===== src/rtl/multi_timer.sv =====
// Memory-mapped 64-bit timer with NCH compare channels, level interrupts and a byte-strobed register window.
// Define TIMER_AUTORELOAD_EN to add per-channel PERIOD registers that re-arm CMP after each match.
module multi_timer #(
  parameter logic [63:0] BASE = 64'h0200_0000,
  parameter int          NCH  = 2
) (
  input  logic           clk,
  input  logic           rst,
  input  logic           en,
  input  logic           wr,
  input  logic [7:0]     strb,
  input  logic [63:0]    addr,
  input  logic [63:0]    wdata,
  output logic [63:0]    rdata,
  output logic [NCH-1:0] irq
);

  localparam logic [4:0] W_MTIME = 5'd0;
  localparam logic [4:0] W_CTRL  = 5'd1;
  localparam logic [4:0] W_PEND  = 5'd2;
  localparam int         W_CMP   = 3;
  localparam int         W_PER   = 11;

  logic [63:0]    mtime;
  logic [7:0]     psc;
  logic           run;
  logic [7:0]     div;
  logic [NCH-1:0] ie;
  logic [NCH-1:0] pend;
  logic [63:0]    cmp [NCH];
`ifdef TIMER_AUTORELOAD_EN
  logic [63:0]    period [NCH];
  logic [NCH-1:0] wr_per;
`endif

  logic           sel;
  logic [4:0]     word;
  logic           wr_hit, wr_mtime, wr_ctrl, wr_pend;
  logic [NCH-1:0] wr_cmp;
  logic [NCH-1:0] match;
  logic [NCH-1:0] pend_nxt;
  logic [NCH-1:0] ie_nxt;

  function automatic logic [63:0] merge(input logic [63:0] old, input logic [63:0] d,
                                        input logic [7:0] s);
    for (int k = 0; k < 8; k++) merge[8*k +: 8] = s[k] ? d[8*k +: 8] : old[8*k +: 8];
  endfunction

  // BASE is assumed 8-byte aligned, so the word index is a 5-bit difference.
  assign sel      = en && (addr >= BASE) && (addr < BASE + 64'h100);
  assign word     = addr[7:3] - BASE[7:3];
  assign wr_hit   = sel && wr;
  assign wr_mtime = wr_hit && (word == W_MTIME);
  assign wr_ctrl  = wr_hit && (word == W_CTRL);
  assign wr_pend  = wr_hit && (word == W_PEND);

  always_comb begin
    wr_cmp = '0;
    match  = '0;
    for (int i = 0; i < NCH; i++) begin
      wr_cmp[i] = wr_hit && (word == 5'(W_CMP + i));
      match[i]  = (mtime >= cmp[i]);
    end
  end

`ifdef TIMER_AUTORELOAD_EN
  always_comb begin
    wr_per = '0;
    for (int i = 0; i < NCH; i++) wr_per[i] = wr_hit && (word == 5'(W_PER + i));
  end
`endif

  // A compare hit sets PEND even if software clears it in the same cycle.
  always_comb begin
    pend_nxt = '0;
    for (int i = 0; i < NCH; i++)
      pend_nxt[i] = match[i] | (pend[i] & ~(wr_pend & strb[0] & wdata[i]));
    ie_nxt = (wr_ctrl && strb[2]) ? wdata[16 +: NCH] : ie;
  end

  // A CTRL write restarts the prescaler and skips that cycle's tick.
  always_ff @(posedge clk or posedge rst) begin
    if (rst) begin
      mtime <= '0;
      psc   <= '0;
      run   <= 1'b0;
      div   <= '0;
      ie    <= '0;
      pend  <= '0;
      irq   <= '0;
    end else begin
      if (wr_mtime) begin
        mtime <= merge(mtime, wdata, strb);
        psc   <= '0;
      end else if (wr_ctrl) begin
        psc   <= '0;
      end else if (run) begin
        if (psc == div) begin
          psc   <= '0;
          mtime <= mtime + 64'd1;
        end else begin
          psc   <= psc + 8'd1;
        end
      end
      if (wr_ctrl && strb[0]) run <= wdata[0];
      if (wr_ctrl && strb[1]) div <= wdata[15:8];
      ie   <= ie_nxt;
      pend <= pend_nxt;
      irq  <= pend_nxt & ie_nxt;
    end
  end

  always_ff @(posedge clk or posedge rst) begin
    if (rst) begin
      for (int i = 0; i < NCH; i++) begin
        cmp[i] <= '1;
`ifdef TIMER_AUTORELOAD_EN
        period[i] <= '0;
`endif
      end
    end else begin
      for (int i = 0; i < NCH; i++) begin
        if (wr_cmp[i]) cmp[i] <= merge(cmp[i], wdata, strb);
`ifdef TIMER_AUTORELOAD_EN
        else if (match[i] && (period[i] != 64'd0)) cmp[i] <= cmp[i] + period[i];
        if (wr_per[i]) period[i] <= merge(period[i], wdata, strb);
`endif
      end
    end
  end

  always_comb begin
    rdata = '0;
    if (sel && !wr) begin
      case (word)
        W_MTIME: rdata = mtime;
        W_CTRL: begin
          rdata[0]        = run;
          rdata[15:8]     = div;
          rdata[16 +: NCH] = ie;
        end
        W_PEND: rdata[NCH-1:0] = pend;
        default: begin
          for (int i = 0; i < NCH; i++) begin
            if (word == 5'(W_CMP + i)) rdata = cmp[i];
`ifdef TIMER_AUTORELOAD_EN
            if (word == 5'(W_PER + i)) rdata = period[i];
`endif
          end
        end
      endcase
    end
  end

endmodule


===== config.mk =====
export PLATFORM = ihp-sg13g2
export DESIGN_NAME = multi_timer
export DESIGN_NICKNAME = d
export VERILOG_FILES = /design/src/rtl/multi_timer.sv
export SDC_FILE = /design/constraint.sdc
export NUM_CORES = 1
export LEC_CHECK = 0
export BUFFER_PORTS_ARGS = -buffer_cell sg13g2_buf_2
export CAP_MARGIN = 10
export CORE_MARGIN = 24
export CORE_UTILIZATION = 61
export CTS_BUF_LIST = sg13g2_buf_4 sg13g2_buf_8
export DETAILED_ROUTE_END_ITERATION = 7
export MAX_ROUTING_LAYER = Metal4
export PLACE_DENSITY = 0.84
export SYNTH_ARGS = -nofsm -noshare
export SYNTH_HDL_FRONTEND = slang
export SYNTH_SLANG_ARGS = --single-unit

===== constraint.sdc =====
create_clock -name clk -period 6.2 [get_ports clk]
set_clock_uncertainty 0.05 [all_clocks]
set_input_delay 0.62 -clock clk [delete_from_list [all_inputs] [get_ports clk]]
set_output_delay 0.62 -clock clk [all_outputs]
set_load 0.01 [all_outputs]

===== ihp-sg13g2_excerpts/config.mk =====
# From ihp-sg13g2/config.mk (excerpt)
# The design's config.mk overrides what is set with ?=.
export DONT_USE_CELLS += \
sg13g2_lgcp_1 \
sg13g2_sighold \
sg13g2_slgcp_1 \
sg13g2_dfrbp_2
export IO_PLACER_V ?= Metal2
export IO_PLACER_H ?= Metal3
export MIN_ROUTING_LAYER    ?= Metal2
export MAX_ROUTING_LAYER    ?= Metal5

===== ihp-sg13g2_excerpts/tech.lef =====
# From ihp-sg13g2/lef/sg13g2_tech.lef (excerpt)
LAYER Metal2
  TYPE ROUTING ;
  DIRECTION VERTICAL ;
  PITCH 0.48 ;
  WIDTH 0.20 ;
END Metal2
LAYER Metal3
  TYPE ROUTING ;
  DIRECTION HORIZONTAL ;
  PITCH 0.42 ;
  WIDTH 0.20 ;
END Metal3
LAYER Metal4
  TYPE ROUTING ;
  DIRECTION VERTICAL ;
  PITCH 0.48 ;
  WIDTH 0.20 ;
END Metal4
LAYER Metal5
  TYPE ROUTING ;
  DIRECTION HORIZONTAL ;
  PITCH 0.42 ;
  WIDTH 0.20 ;
END Metal5
# From ihp-sg13g2/lef/sg13g2_stdcell.lef (excerpt)
SITE CoreSite
  CLASS CORE ;
  SIZE 0.48 BY 3.78 ;
END CoreSite

===== ihp-sg13g2_excerpts/setRC.tcl =====
# From ihp-sg13g2/setRC.tcl (excerpt)
# Resistance in kohm and capacitance in pF, per um of wire. Final timing uses extracted values instead.
set_layer_rc -layer Metal2 -resistance 2.53519E-03 -capacitance 1.69121E-04
set_layer_rc -layer Metal3 -resistance 1.54329E-03 -capacitance 1.82832E-04
set_layer_rc -layer Metal4 -resistance 6.31424E-04 -capacitance 1.66454E-04
set_layer_rc -layer Metal5 -resistance 6.84051E-04 -capacitance 8.57431E-05
set_wire_rc -signal -resistance 2.07259E-03 -capacitance 1.73072E-04
set_wire_rc -clock -resistance 2.48603E-03 -capacitance 1.44812E-04

===== ihp-sg13g2_excerpts/cells.lib =====
/* Excerpt of the cell library that the flow read, with its values unchanged. Cells: for some kinds
   of gate, the type with the most total area after synthesis (run 1). Some cells of the worst setup
   path after layout (run 1) are included. Some of that path's arcs have their delay table, with
   only the index points near the path's slews and loads. Everything else is left out. */
/* ihp-sg13g2/lib/sg13g2_stdcell_typ_1p20V_25C.lib */
library (sg13g2_stdcell_typ_1p20V_25C) {
  delay_model : table_lookup;
  capacitive_load_unit (1,pf);
  leakage_power_unit : "1pW";
  time_unit : "1ns";
  voltage_unit : "1V";
  nom_temperature : 25;
  nom_voltage : 1.2;
  operating_conditions (sg13g2_stdcell_typ_1p20V_25C) {
    process : 1;
    temperature : 25;
    voltage : 1.2;
  }
  lu_table_template (TIMING_DELAY_7x7ds1) {
    variable_1 : input_net_transition;
    variable_2 : total_output_net_capacitance;
  }
  cell (sg13g2_buf_1) {
    area : 7.2576;
    pin (X) {
      direction : "output";
      function : "A";
      timing () {
        related_pin : "A";
        timing_sense : positive_unate;
        timing_type : combinational;
        cell_fall (TIMING_DELAY_7x7ds1) {
          index_1 ("0.0186, 0.0966, 0.174, 0.3294");
          index_2 ("0.001, 0.0234, 0.039, 0.0648");
          values ( \
            "0.0526983, 0.107891, 0.142774, 0.200168", \
            "0.0854813, 0.142136, 0.177085, 0.234525", \
            "0.105421, 0.163464, 0.198522, 0.256115", \
            "0.132725, 0.194589, 0.229552, 0.287209" \
          );
        }
      }
    }
    pin (A) {
      direction : "input";
      capacitance : 0.00226339;
    }
  }
  cell (sg13g2_dfrbpq_1) {
    area : 48.9888;
    cell_leakage_power : 510.516;
    pin (Q) {
      direction : "output";
      function : "IQ";
    }
    pin (CLK) {
      direction : "input";
      capacitance : 0.00276968;
    }
    pin (D) {
      direction : "input";
      capacitance : 0.00141962;
    }
    pin (RESET_B) {
      direction : "input";
      capacitance : 0.00508666;
    }
    ff (IQ,IQN) {
      clear : "RESET_B'";
      clocked_on : "CLK";
      next_state : "D";
    }
  }
  cell (sg13g2_nand2_1) {
    area : 7.2576;
    cell_leakage_power : 81.2456;
    pin (Y) {
      direction : "output";
      function : "!(A*B)";
    }
    pin (A) {
      direction : "input";
      capacitance : 0.00288593;
    }
    pin (B) {
      direction : "input";
      capacitance : 0.00297812;
    }
  }
  cell (sg13g2_nand4_1) {
    area : 10.8864;
    pin (Y) {
      direction : "output";
      function : "!(A*B*C*D)";
      timing () {
        related_pin : "C";
        timing_sense : negative_unate;
        timing_type : combinational;
        cell_fall (TIMING_DELAY_7x7ds1) {
          index_1 ("0.0966, 0.174");
          index_2 ("0.0234, 0.039");
          values ( \
            "0.287102, 0.410026", \
            "0.31317, 0.436788" \
          );
        }
      }
    }
    pin (A) {
      direction : "input";
      capacitance : 0.00287103;
    }
    pin (B) {
      direction : "input";
      capacitance : 0.00301034;
    }
    pin (C) {
      direction : "input";
      capacitance : 0.00302907;
    }
    pin (D) {
      direction : "input";
      capacitance : 0.00299934;
    }
  }
  cell (sg13g2_nor2_1) {
    area : 7.2576;
    pin (Y) {
      direction : "output";
      function : "!(A+B)";
      timing () {
        related_pin : "A";
        timing_sense : negative_unate;
        timing_type : combinational;
        cell_rise (TIMING_DELAY_7x7ds1) {
          index_1 ("0.0186, 0.0966");
          index_2 ("0.001, 0.0234");
          values ( \
            "0.0419479, 0.172917", \
            "0.0656106, 0.20404" \
          );
        }
      }
    }
    pin (A) {
      direction : "input";
      capacitance : 0.00304068;
    }
    pin (B) {
      direction : "input";
      capacitance : 0.00291906;
    }
  }
  cell (sg13g2_nor3_2) {
    area : 16.3296;
    pin (Y) {
      direction : "output";
      function : "!(A+B+C)";
      timing () {
        related_pin : "A";
        timing_sense : negative_unate;
        timing_type : combinational;
        cell_rise (TIMING_DELAY_7x7ds1) {
          index_1 ("0.174, 0.3294, 0.6408");
          index_2 ("0.001, 0.0468");
          values ( \
            "0.109775, 0.323608", \
            "0.128533, 0.362803", \
            "0.149125, 0.428172" \
          );
        }
      }
    }
    pin (A) {
      direction : "input";
      capacitance : 0.00575969;
    }
    pin (B) {
      direction : "input";
      capacitance : 0.0057518;
    }
    pin (C) {
      direction : "input";
      capacitance : 0.00557185;
    }
  }
  cell (sg13g2_o21ai_1) {
    area : 9.072;
    cell_leakage_power : 126.64;
    pin (Y) {
      direction : "output";
      function : "!((A1+A2)*B1)";
    }
    pin (A1) {
      direction : "input";
      capacitance : 0.00337155;
    }
    pin (A2) {
      direction : "input";
      capacitance : 0.0033406;
    }
    pin (B1) {
      direction : "input";
      capacitance : 0.00320963;
    }
  }
  cell (sg13g2_or2_1) {
    area : 9.072;
    pin (X) {
      direction : "output";
      function : "(A+B)";
      timing () {
        related_pin : "B";
        timing_sense : positive_unate;
        timing_type : combinational;
        cell_fall (TIMING_DELAY_7x7ds1) {
          index_1 ("0.0966, 0.174, 0.3294");
          index_2 ("0.0234, 0.039");
          values ( \
            "0.183621, 0.219802", \
            "0.207804, 0.244218", \
            "0.24389, 0.280525" \
          );
        }
      }
    }
    pin (A) {
      direction : "input";
      capacitance : 0.00246875;
    }
    pin (B) {
      direction : "input";
      capacitance : 0.00229712;
    }
  }
}

The excerpt's cells in the synthesized netlist (run 1) --
Cells by type:
- dfrbpq_1 | number 215, area 10532.6 sq um
- o21ai_1 | number 345, area 3129.8 sq um
- nand2_1 | number 238, area 1727.3 sq um
- buf_1 | number 199, area 1444.3 sq um
- nor2_1 | number 111, area 805.6 sq um
- nand4_1 | number 41, area 446.3 sq um
- or2_1 | number 22, area 199.6 sq um
- nor3_2 | number 4, area 65.3 sq um
- other types (27) | number 873, area 9139.9 sq um
- all cells | number 2048, area 27490.8 sq um

Slew, load and delay along the final worst setup path (run 1) --
Loads are pin plus wire capacitance. Wire resistance can move a delay away from a plain table lookup.
Start of the path: kind input to output, input arrival 0.6200 ns
Arc by arc:
- buf_2 | arc A to X, edges fall to fall, input wire delay 0.0001 ns, input slew 0.0001 ns, fanout 1, output load 0.0054 pF, cell delay 0.0583 ns
- nor4_1 | arc A to Y, edges fall to rise, input wire delay 0.0001 ns, input slew 0.0211 ns, fanout 1, output load 0.0051 pF, cell delay 0.1654 ns
- nand4_1 | arc C to Y, edges rise to fall, input wire delay 0.0000 ns, input slew 0.1430 ns, fanout 3, output load 0.0240 pF, cell delay 0.3074 ns
- nor3_2 | arc A to Y, edges fall to rise, input wire delay 0.0005 ns, input slew 0.2906 ns, fanout 5, output load 0.0341 pF, cell delay 0.2888 ns
- nand4_1 | arc A to Y, edges rise to fall, input wire delay 0.0003 ns, input slew 0.2573 ns, fanout 2, output load 0.0085 pF, cell delay 0.1894 ns
- or2_1 | arc B to X, edges fall to fall, input wire delay 0.0001 ns, input slew 0.1567 ns, fanout 7, output load 0.0282 pF, cell delay 0.2135 ns
- buf_1 | arc A to X, edges fall to fall, input wire delay 0.0002 ns, input slew 0.1006 ns, fanout 8, output load 0.0624 pF, cell delay 0.2293 ns
- buf_1 | arc A to X, edges fall to fall, input wire delay 0.0022 ns, input slew 0.1970 ns, fanout 8, output load 0.0480 pF, cell delay 0.2218 ns
- buf_1 | arc A to X, edges fall to fall, input wire delay 0.0022 ns, input slew 0.1545 ns, fanout 6, output load 0.0250 pF, cell delay 0.1614 ns
- nor2_1 | arc A to Y, edges fall to rise, input wire delay 0.0001 ns, input slew 0.0845 ns, fanout 1, output load 0.0035 pF, cell delay 0.0775 ns
- buf_2 | arc A to X, edges rise to rise, input wire delay 0.0000 ns, input slew 0.0566 ns, fanout 1, output load 0.0136 pF, cell delay 0.0937 ns
At the end point: arrival 2.6328 ns, required time 5.5300 ns, path slack 2.8972 ns

==> results of run 1 <==
[metrics by stage]
step | std cells | utilization | setup slack, ns | total power [mW] | hold slack (ns)
after global routing | 2199 | 0.657 | 2.69 | 2.74 | 0.274
after global placement | 2165 | 0.639 | 2.91 | 1.96 | 0.226
after floorplan | 2048 | - | 1.68 | 1.92 | 0.213
after CTS | 2199 | 0.657 | 2.91 | 2.68 | 0.242
final | 2199 | 0.657 | 2.90 | 2.69 | 0.245
after detailed placement | 2165 | 0.639 | 2.92 | 1.96 | 0.233
[worst register-to-register path: stages, from the launching register on]
cell and delay (ns):
dfrbpq_1 0.26, nand3_1 0.28, nor4_2 0.46, nand3_1 0.38, nor3_1 0.56, and2_1 0.30, inv_1 0.11, o21ai_1 0.10
a22oi_1 0.07
[sequential cells by signal, indices dropped and copies added (netlist names)]
register and cells:
cmp 128, div 8, ie 2, irq 2, mtime 64, pend 2, psc 8, run 1
[metal layers]
| layer | routed length [um] | track usage | up-vias |
|---|---|---|---|
| Metal1 | - | - | 7447 |
| Metal2 | 33300 | 0.320 | 7040 |
| Metal3 | 26900 | 0.178 | 785 |
| Metal4 | 4760 | 0.00366 | 0 |
| Metal5 | 0 | - | - |
[path summary, 6_finish.rpt]
path                       startpoint   endpoint  slack [ns]  cells past startpoint
max in group asynchronous         rst    cmp[24]        3.94                      8
min reg2reg                   cmp[71]    cmp[71]        0.24                      2
min                           cmp[71]    cmp[71]        0.24                      2
min in group asynchronous         rst     cmp[5]        0.66                      2
max reg2reg                  mtime[2]  mtime[55]        3.49                      8
max                          addr[20]   rdata[9]        2.90                     11
[cell usage after synthesis]
cell type,n
o21ai_1,345
nand2_1,238
dfrbpq_1,215
buf_1,199
a22oi_1,123
a21oi_1,115
inv_1,111
nor2_1,111
nor2b_1,77
xnor2_1,57
buf_2,48
nand3_1,48
nor4_1,44
nand4_1,41
a21o_1,38
nor3_1,33
and2_1,32
buf_4,28
or2_1,22
nand2b_1,16
xor2_1,16
and4_1,14
a221oi_1,12
and3_1,12
mux2_1,12
buf_8,11
or4_1,8
or3_1,5
nor3_2,4
nor4_2,4
a21oi_2,3
nand3b_1,3
a21o_2,1
buf_16,1
nor2_2,1
[cell families after synthesis]
group                     count (synthesis)  synth area share
AOI/OAI and AO/OA                       637             0.226
xor gates and xnor gates                 73            0.0385
buffers and inverters                   398             0.116
DFF                                     215             0.383
muxes                                    12           0.00792
and+or+nand+nor                         713             0.228
[area by class of cell]
class                   instances  area [sq um]
fillers                      2326         15100
multi-input cells            1435         13800
flip-flops and latches        215         10500
repair buffers                404          3300
clock buffers                  33           778
inverters                     111           604
clock inverters                 1          5.44
[power breakdown]
part | internal [mW] | switching [mW]
Clock | 0.393 | 0.353
Sequential | 1.84 | 0
Combinational | 0.0386 | 0.0585
==> out/results.tsv, run 1 <==
stage	metric	value	unit
placed_design	hpwlAfterDp	52300	um
setup_path	crit_path_cell_trace	buf_2 -> nor4_1 -> nand4_1 -> nor3_2 -> nand4_1 -> or2_1 -> buf_1 -> buf_1 -> buf_1 -> nor2_1 -> buf_2	
sta	hold_violations	0	
power_and_ir_drop	cellLeakagePower	1080	nW
global_routing	wire_length_of_the_first_global_routing_pass	99300	um
clocking	worst_skew_pair.late_latency	0.27	ns
detailed_routing	ant_nets	0	
final_layout	finish.instance_area	29000	sq um
sta	timing.max_slew.rel_slack	0.702	
power_and_ir_drop	ir_drop	2060	uV
clocking	post-cts-setup-buffers	0	
sta	timing.fmax	0.303	GHz
detailed_routing	dr_total_vias	15300	
detailed_routing	iteration_count_of_the_initial_detailed_routing_pass	5	
setup_path	cp-start-kind	input port	
sta	worst_pin_slew	0.747	ns
detailed_routing	drt-vias-per-instance	6.94	
synthesis	number_of_library_cell_types_mapped_by_synthesis	35	
final_layout	areaGrowthSynthToFinish	5.42	%
final_layout	drive_gt1_frac	0.113	
floorplan	boundaryPins	206	
synthesis	synth_area	27500	sq um
sta	drv_fanout	0	
hold_path	timing.hold.worst.class	register to register	
clocking	number_of_sinks_driven_by_the_clock_tree	215	
synthesis	post_synth_main_area_contributors	dfrbpq_1, o21ai_1, nand2_1, buf_1, a22oi_1	
clocking	tritoncts	done	
detailed_routing	drt_drc_violations_left	0	
global_routing	first_global_vias	14300	
clocking	max-clock-path-buffers	3	
sta	final-max-slew-violation-count	0	
setup_path	critical-path-top-cell-by-count	buf_1	
sta	rsz_0062_raised_after_global_routing	false	
synthesis	count_of_state_elements_after_synthesis	215	
setup_path	critical_path.top_delay_family	simple AND/OR/NAND/NOR gates	
global_routing	grt_max_degree	9	
clocking	cts_root_buf	buf_8	
placed_design	placement.io_buffers	202	
clocking	level_count_of_the_clock_h_tree	2	
floorplan	core-area	44100	sq um
synthesis	synth.largest_area_cell	dfrbpq_1	
synthesis	synthCells	2048	
sta	final.period_utilization	0.533	
setup_path	criticalPathCategory	input port to output pin	
sta	finalSetupTns	0	ns
power_and_ir_drop	powerDensity	92.8	nW/um^2
clocking	cts_hold_repair.buffers	0	
clocking	cts.reportedPaths.clkPinSlew	0.03	ns
global_routing	gr-usage-all-layers	0.168	
final_layout	most-common-layout-cells	o21ai_1, nand2_1, dfrbpq_1	
floorplan	die_w	260	um
synthesis	syn-num-nets	2188	
detailed_routing	routed_wirelength	65000	um
placed_design	placed_cell_area	28200	sq um
floorplan	placementRows	55	
global_routing	grt_antenna_before_repair	0	
run	drv_cap	0	
synthesis	yosysSeqAreaShare	0.383	
setup_path	cp_max_fo	8	
synthesis	synth_warn	1	
final_layout	layout_commonest_cell	o21ai_1	
setup_path	end_kind	output pin	
sta	timing.final.crit_period	3.30	ns
setup_path	worst_ep_required_time	5.53	ns
synthesis	synth.avg_cell_area	13.4	sq um
detailed_routing	post_detailed_route_wirelength_per_cell	29.5	um
setup_path	arrival	2.63	ns
setup_path	worst_path_max_delay_cell	nand4_1	
clocking	cts_inserted_buffers	32	
floorplan	well_tap_count	0	
run_status	run_status	finished clean	
floorplan	design.die.area	67800	sq um
synthesis	synth_top_area_share	0.383	
floorplan	die_h	260	um
setup_path	slowest_delay	0.31	ns
floorplan	initial_utilization	0.623	
placed_design	finalWeightedCongestion	0.652	
final_layout	num_antenna_cells	0	
global_routing	grt_overflow_total	0	
clocking	postCtsResizedCells	0	
sta	final-setup-viol-count	0	
setup_path	worstPathBufferInverterCount	5	
final_layout	number_of_nets_in_the_layout	2339	
detailed_routing	detailedRoute.firstIterationViolations	1323	
No activity file was read; power rests on OpenSTA's default activity.
==> inputs of run 2 (changes only) <==
Clock period 6.2 ns to 3.4 ns, I/O delays scaled along.
==> out/results.tsv, run 2 (synthesis results as in run 1) <==
stage	metric	value	unit	change
sta	final-setup-viol-count	0		unchanged
detailed_routing	detail_route.wirelength.metal2	33500	um	+0.37%
detailed_routing	routed.top_layer	Metal4		
final_layout	most-common-layout-cells	o21ai_1, nand2_1, dfrbpq_1		
final_layout	layout_commonest_cell	o21ai_1		
sta	finalSetupTns	0	ns	unchanged
setup_path	cp_max_fo	8		unchanged
sta	final.period_utilization	0.784		
final_layout	multi_input_comb_area	13800	sq um	unchanged
setup_path	slowest_delay	0.30	ns	about the same
run	drv_cap	0		unchanged
clocking	cts.reportedPaths.clkPinSlew	0.03	ns	about the same
final_layout	largest_reg_flops	128		unchanged
sta	drv_fanout	0		unchanged
final_layout	nFillCells	2312		-0.60%
setup_path	crit_path_cell_trace	buf_2 -> nor4_1 -> nand4_1 -> nor3_2 -> nand4_1 -> or2_1 -> buf_1 -> buf_1 -> nor2b_1 -> buf_2		
floorplan	initial_utilization	0.623		unchanged
power_and_ir_drop	ir_drop	2480	uV	+20%
clocking	cts_inserted_buffers	32		unchanged
setup_path	arrival	2.27	ns	-0.36 ns
setup_path	worstPathBufferInverterCount	4		-1
sta	timing.fmax	0.375	GHz	
detailed_routing	iteration_count_of_the_initial_detailed_routing_pass	5		unchanged
detailed_routing	metal4RoutedLength	5030	um	+5.6%
global_routing	first_global_vias	14300		+0.45%
sta	rsz_0062_raised_after_global_routing	false		
placed_design	hpwlAfterDp	52900	um	+1.0%
floorplan	die_h	260	um	unchanged
detailed_routing	routed_wirelength	65400	um	+0.67%
floorplan	placementRows	55		unchanged
hold_path	timing.hold.worst.class	input port to register		
sta	final-max-slew-violation-count	0		unchanged
setup_path	critical_path.top_delay_family	simple AND/OR/NAND/NOR gates		
global_routing	grt_overflow_total	0		unchanged
power_and_ir_drop	powerDensity	169	nW/um^2	+82%
floorplan	core-area	44100	sq um	unchanged
detailed_routing	detailedRoute.firstIterationViolations	1275		-3.6%
floorplan	well_tap_count	0		unchanged
final_layout	largest-register	cmp		
setup_path	end_kind	output pin		
placed_design	placed_cell_area	28200	sq um	about the same
placed_design	placement.io_buffers	202		unchanged
floorplan	boundaryPins	206		unchanged
global_routing	gr-usage-all-layers	0.168		+0.000212
detailed_routing	routed-wl-metal3	26900	um	+0.17%
final_layout	num_antenna_cells	0		unchanged
floorplan	die_w	260	um	unchanged
final_layout	largestRegisters	cmp: 128 flops, mtime: 64 flops		
clocking	post-cts-setup-buffers	0		unchanged
sta	timing.final.crit_period	2.66	ns	
detailed_routing	dr_total_vias	15300		+0.40%
clocking	worst_skew_pair.late_latency	0.28	ns	about the same
clocking	max-clock-path-buffers	3		unchanged
power_and_ir_drop	cellLeakagePower	1080	nW	about the same
clocking	cts_root_buf	buf_8		
detailed_routing	drt_drc_violations_left	0		unchanged
global_routing	wire_length_of_the_first_global_routing_pass	99500	um	+0.15%
detailed_routing	drt-vias-per-instance	6.97		+0.40%
detailed_routing	post_detailed_route_wirelength_per_cell	29.7	um	+0.67%
clocking	tritoncts	done		
detailed_routing	ant_nets	0		unchanged
floorplan	design.die.area	67800	sq um	unchanged
setup_path	worst_path_max_delay_cell	or2_1		
final_layout	finish.instance_area	29000	sq um	about the same
clocking	number_of_sinks_driven_by_the_clock_tree	215		unchanged
global_routing	grt_max_degree	9		unchanged
clocking	postCtsResizedCells	0		unchanged
clocking	cts_hold_repair.buffers	0		unchanged
final_layout	areaGrowthSynthToFinish	5.44	%	about the same
global_routing	grt_antenna_before_repair	0		unchanged
sta	timing.max_slew.rel_slack	0.759		+0.0570
placed_design	finalWeightedCongestion	0.652		about the same
setup_path	cp-start-kind	input port		
run_status	run_status	finished clean		
setup_path	worst_ep_required_time	3.01	ns	-2.52 ns
final_layout	drive_gt1_frac	0.114		+0.000910
setup_path	criticalPathCategory	input port to output pin		
final_layout	number_of_nets_in_the_layout	2339		unchanged
clocking	level_count_of_the_clock_h_tree	2		unchanged
sta	worst_pin_slew	0.604	ns	-0.143 ns
final_layout	final-seq-area	10500	sq um	unchanged
sta	hold_violations	0		unchanged
sta	post_route_worst_hold_slack	0.181	ns	-0.0636 ns
[run 2: final timing paths]
check                           startpoint   endpoint  slack [ns]  cells after the start
worst min-delay path             wdata[49]   cmp[113]        0.18                      2
min in group asynchronous              rst  mtime[53]        0.30                      2
worst max register to register   mtime[16]  mtime[55]        0.81                      8
worst min register to register     cmp[71]    cmp[71]        0.24                      2
max in group asynchronous              rst    cmp[95]        1.99                      6
worst max-delay path              addr[11]  rdata[19]        0.74                     10
[run 2: power by group]
part           internal [mW]  total, mW  switching (mW)
Combinational         0.0706      0.178           0.108
Sequential              3.36       3.36               0
Clock                  0.717       1.36           0.639
[run 2: final cells by class]
cell class / instances / share of cell area
clock buffer: 33 / 0.0268
inverter: 111 / 0.0209
sequential: 215 / 0.363
multi-input combinational: 1435 / 0.475
clock inverter: 1 / 0.000188
timing repair buffer: 404 / 0.114
[run 2: stage by stage]
stage                     setup WS [ns]  cells  utilization  power (mW)
after floorplan                   0.956   2048            -        3.48
after global placement            0.820   2165        0.639        3.57
after detailed placement          0.759   2165        0.639        3.58
after CTS                         0.753   2199        0.657        4.89
after global routing              0.581   2199        0.657        4.99
final                             0.735   2199        0.657        4.90
[run 2: metal layers]
| metal | track usage | vias up |
|---|---|---|
| Metal4 | 0.00714 | 0 |
| Metal2 | 0.320 | 7131 |
| Metal5 | - | - |
| Metal1 | - | 7422 |
| Metal3 | 0.176 | 780 |
==> inputs of run 3 (changes only) <==
Settings changed: ABC_AREA set to 1, CORE_UTILIZATION 61 to 55, PLACE_DENSITY 0.84 to 0.8.
Clock period 3.4 ns to 2.3 ns, I/O delays scaled along.
==> out/results.tsv, run 3 <==
stage	metric	value	unit	change
final_layout	largestRegisters	cmp: 128 flops, mtime: 64 flops		
detailed_routing	iteration_count_of_the_initial_detailed_routing_pass	5		unchanged
setup_path	ff2ff_path_depth	20		+12
global_routing	grt_antenna_before_repair	0		unchanged
power_and_ir_drop	total_switching_power	1.13	mW	+52%
sta	rsz_0062_raised_after_global_routing	true		
global_routing	grt_overflow_total	0		unchanged
setup_path	crit_start	mtime[2]		
final_layout	areaGrowthSynthToFinish	12.3	%	
final_layout	most-common-layout-cells	nand2_1, o21ai_1, inv_1		
floorplan	well_tap_count	0		unchanged
synthesis	dominantRegCellSynth	dfrbpq_1		
final_layout	num_antenna_cells	0		unchanged
power_and_ir_drop	swShare	0.156		+0.00410
hold_path	min_delay_path_depth	2		unchanged
sta	hold_violations	0		unchanged
synthesis	synth_top_area_share	0.393		+0.0102
clocking	cts.reportedPaths.clkPinSlew	0.03	ns	about the same
power_and_ir_drop	powerDensity	241	nW/um^2	+43%
run_status	failing_checks	negative setup slack		
synthesis	synth.largest_area_cell	dfrbpq_1		
setup_path	arrival	2.46	ns	+0.19 ns
synthesis	synth.avg_cell_area	12.5	sq um	-7.2%
global_routing	first_global_vias	15300		+6.7%
global_routing	grt.busiest_layer	Metal2		
synthesis	synthCells	2149		+4.9%
sta	finalSetupTns	-0.355	ns	-0.355 ns
sta	worst_pin_slew	0.425	ns	-0.179 ns
clocking	cts_hold_repair.buffers	0		unchanged
sta	timing.fmax	0.427	GHz	
power_and_ir_drop	clock_power_share	0.280		+0.003
detailed_routing	ant_nets	0		unchanged
power_and_ir_drop	total_power_consumption	7.25	mW	+48%
sta	final-max-slew-violation-count	0		unchanged
final_layout	layout_commonest_cell	nand2_1		
synthesis	count_of_state_elements_after_synthesis	215		unchanged
floorplan	die_w	269	um	+3.2%
run_status	run_status	complete, but fails checks		
floorplan	design.die.area	72200	sq um	+6.5%
setup_path	cp_max_fo	5		-3
clocking	level_count_of_the_clock_h_tree	2		unchanged
power_and_ir_drop	power_report.internal_total	6.12	mW	+47%
floorplan	initial_utilization	0.564		-0.0591
global_routing	grt_use_metal3	0.183		+0.00700
detailed_routing	drt-vias-per-instance	6.61		-5.2%
placed_design	placement.io_buffers	202		unchanged
final_layout	final_util	0.633		-0.0239
final_layout	largest-register	cmp		
sta	timing.max_slew.rel_slack	0.831		+0.0714
sta	post-route-worst-setup-slack	-0.0413	ns	-0.777 ns
sta	final-setup-viol-count	15		+15
sta	final.period_utilization	1.02		
run	drv_cap	0		unchanged
clocking	worst_skew_pair.late_latency	0.28	ns	about the same
detailed_routing	detailedRoute.firstIterationViolations	1215		-4.7%
floorplan	boundaryPins	206		unchanged
detailed_routing	drt_drc_violations_left	0		unchanged
synthesis	number_of_library_cell_types_mapped_by_synthesis	35		unchanged
setup_path	worst_ep_required_time	2.42	ns	-0.59 ns
synthesis	synth.top_cells.by_count	nand2_1, o21ai_1, inv_1		
hold_path	hold_path_startpoint	wdata[55]		
detailed_routing	post_detailed_route_wirelength_per_cell	27.9	um	-6.1%
clocking	max-clock-path-buffers	3		unchanged
placed_design	placement.setup.worst_slack	-0.0646	ns	-0.823 ns
floorplan	core-area	47500	sq um	+7.6%
synthesis	synth_area	26800	sq um	-2.6%
power_and_ir_drop	seq_power_share	0.685		-0.002
setup_path	r2r_start	mtime[2]		
synthesis	syn-num-nets	2289		+4.6%
clocking	number_of_sinks_driven_by_the_clock_tree	215		unchanged
global_routing	globalRoutemetal4Util	0.00463		-0.00251
floorplan	placementRows	57		+3.6%
floorplan	die_h	269	um	+3.2%
clocking	cts_inserted_buffers	32		unchanged
synthesis	synth_warn	1		unchanged
power_and_ir_drop	cellLeakagePower	1220	nW	+13%
setup_path	criticalPathCategory	register to register		
placed_design	finalWeightedCongestion	0.669		+2.5%
placed_design	hpwlAfterDp	55700	um	+5.3%
clocking	cts_root_buf	buf_8		
final_layout	number_of_nets_in_the_layout	2594		+11%
synthesis	yosysSeqAreaShare	0.393		+0.0102
global_routing	grt_max_degree	9		unchanged
final_layout	drive_gt1_frac	0.136		+0.0224
synthesis	yosysMostFrequentCell	nand2_1		
power_and_ir_drop	power.combinational.fraction	0.036		about the same
synthesis	post_synth_main_area_contributors	dfrbpq_1, nand2_1, o21ai_1, a21oi_1, inv_1		
sta	drv_fanout	0		unchanged
hold_path	timing.hold.worst.class	input port to register		
clocking	tritoncts	done		
sta	timing.final.crit_period	2.34	ns	
detailed_routing	routed_wirelength	68600	um	+4.8%
global_routing	use_metal2	0.307		-0.0132
setup_path	end_kind	register		
final_layout	largest_reg_flops	128		unchanged
global_routing	wire_length_of_the_first_global_routing_pass	104000	um	+4.8%
detailed_routing	dr_total_vias	16200		+5.7%
sta	post_route_worst_hold_slack	0.0572	ns	-0.124 ns
setup_path	cp-start-kind	register		
power_and_ir_drop	ir_drop	4030	uV	+63%
global_routing	gr-usage-all-layers	0.166		-0.00210
[run 3: changes by cell type after synthesis, sizes merged, moves of 15 or more]
cell	before	now
nand2b	16	46
o21ai	345	291
nand2	238	416
or2	22	2
a21o	39	18
and2	32	7
nor2b	77	13
nor3	37	70
inv	111	284
nor2	112	146
a21oi	118	177
a22oi	123	108
buf	287	161
xnor2	57	30
[run 3: final timing paths]
path	slack [ns]	to
min in group asynchronous	0.16	cmp[36]
setup reg to reg	-0.04	mtime[56]
hold reg to reg	0.24	cmp[71]
max in group asynchronous	1.29	mtime[7]
hold / removal	0.06	cmp[55]
setup / recovery	-0.04	mtime[56]
[run 3: worst max-delay path, stage by stage (launching register included)]
cell      delay [ns]
dfrbpq_2        0.20
inv_4           0.04
nor3_2          0.12
nand4_1         0.12
buf_2           0.12
nor3_2          0.12
nand4_1         0.12
buf_2           0.13
nor2_2          0.07
nand2_2         0.07
nor2_2          0.06
nand3_1         0.13
nor3_2          0.17
buf_1           0.11
nand4_1         0.10
buf_2           0.13
buf_1           0.08
nor2b_2         0.05
xnor2_1         0.09
a21oi_1         0.07
nand2b_1        0.09
[run 3: what timing repair did]
action | 4_1_cts | 5_1_grt
setup buffers | 3 | 26
endpoints found under the setup margin | 5 | 40
gates resized for setup | 1 | 35
pin swaps | 3 | 20
[run 3: routing by layer]
layer   routed length (um)  vias up
Metal1                   -     7918
Metal2               34400     7495
Metal3               29300      801
Metal4                4890        0
Metal5                   0        -
[run 3: cells by family (layout without fill, tap and decap cells)]
family          Yosys count  in the layout  synth area share
simple gates            849            849             0.263
compound gates          598            598             0.213
buf+inv                 445            750             0.106
flops                   215            215             0.393
xor+xnor                 34             34            0.0184
mux                       8              8           0.00542
[run 3: area by class of cell]
class	count	area, sq um
Inverter	284	1570
Fill cell	2571	17400
Clock inverter	1	5.44
Clock buffer	33	778
Timing Repair Buffer	432	3690
Multi-Input combinational cell	1489	13500
Sequential cell	215	10500
[run 3: stage by stage]
stage          cells  cell area, sq um
3_3_place_gp    2391             28900
5_1_grt         2454             30100
3_5_place_dp    2391             28900
2_1_floorplan   2149             26800
4_1_cts         2428             29700
6_report        2454             30100
[run 3: power groups by stage]
stage                     clock, mW  combinational (mW)  sequential, mW
after floorplan                   0              0.0782            5.02
after global placement            0               0.250            5.02
after detailed placement          0               0.258            5.02
after CTS                      2.00               0.258            4.96
after global routing           2.14               0.284            4.96
final                          2.03               0.261            4.96
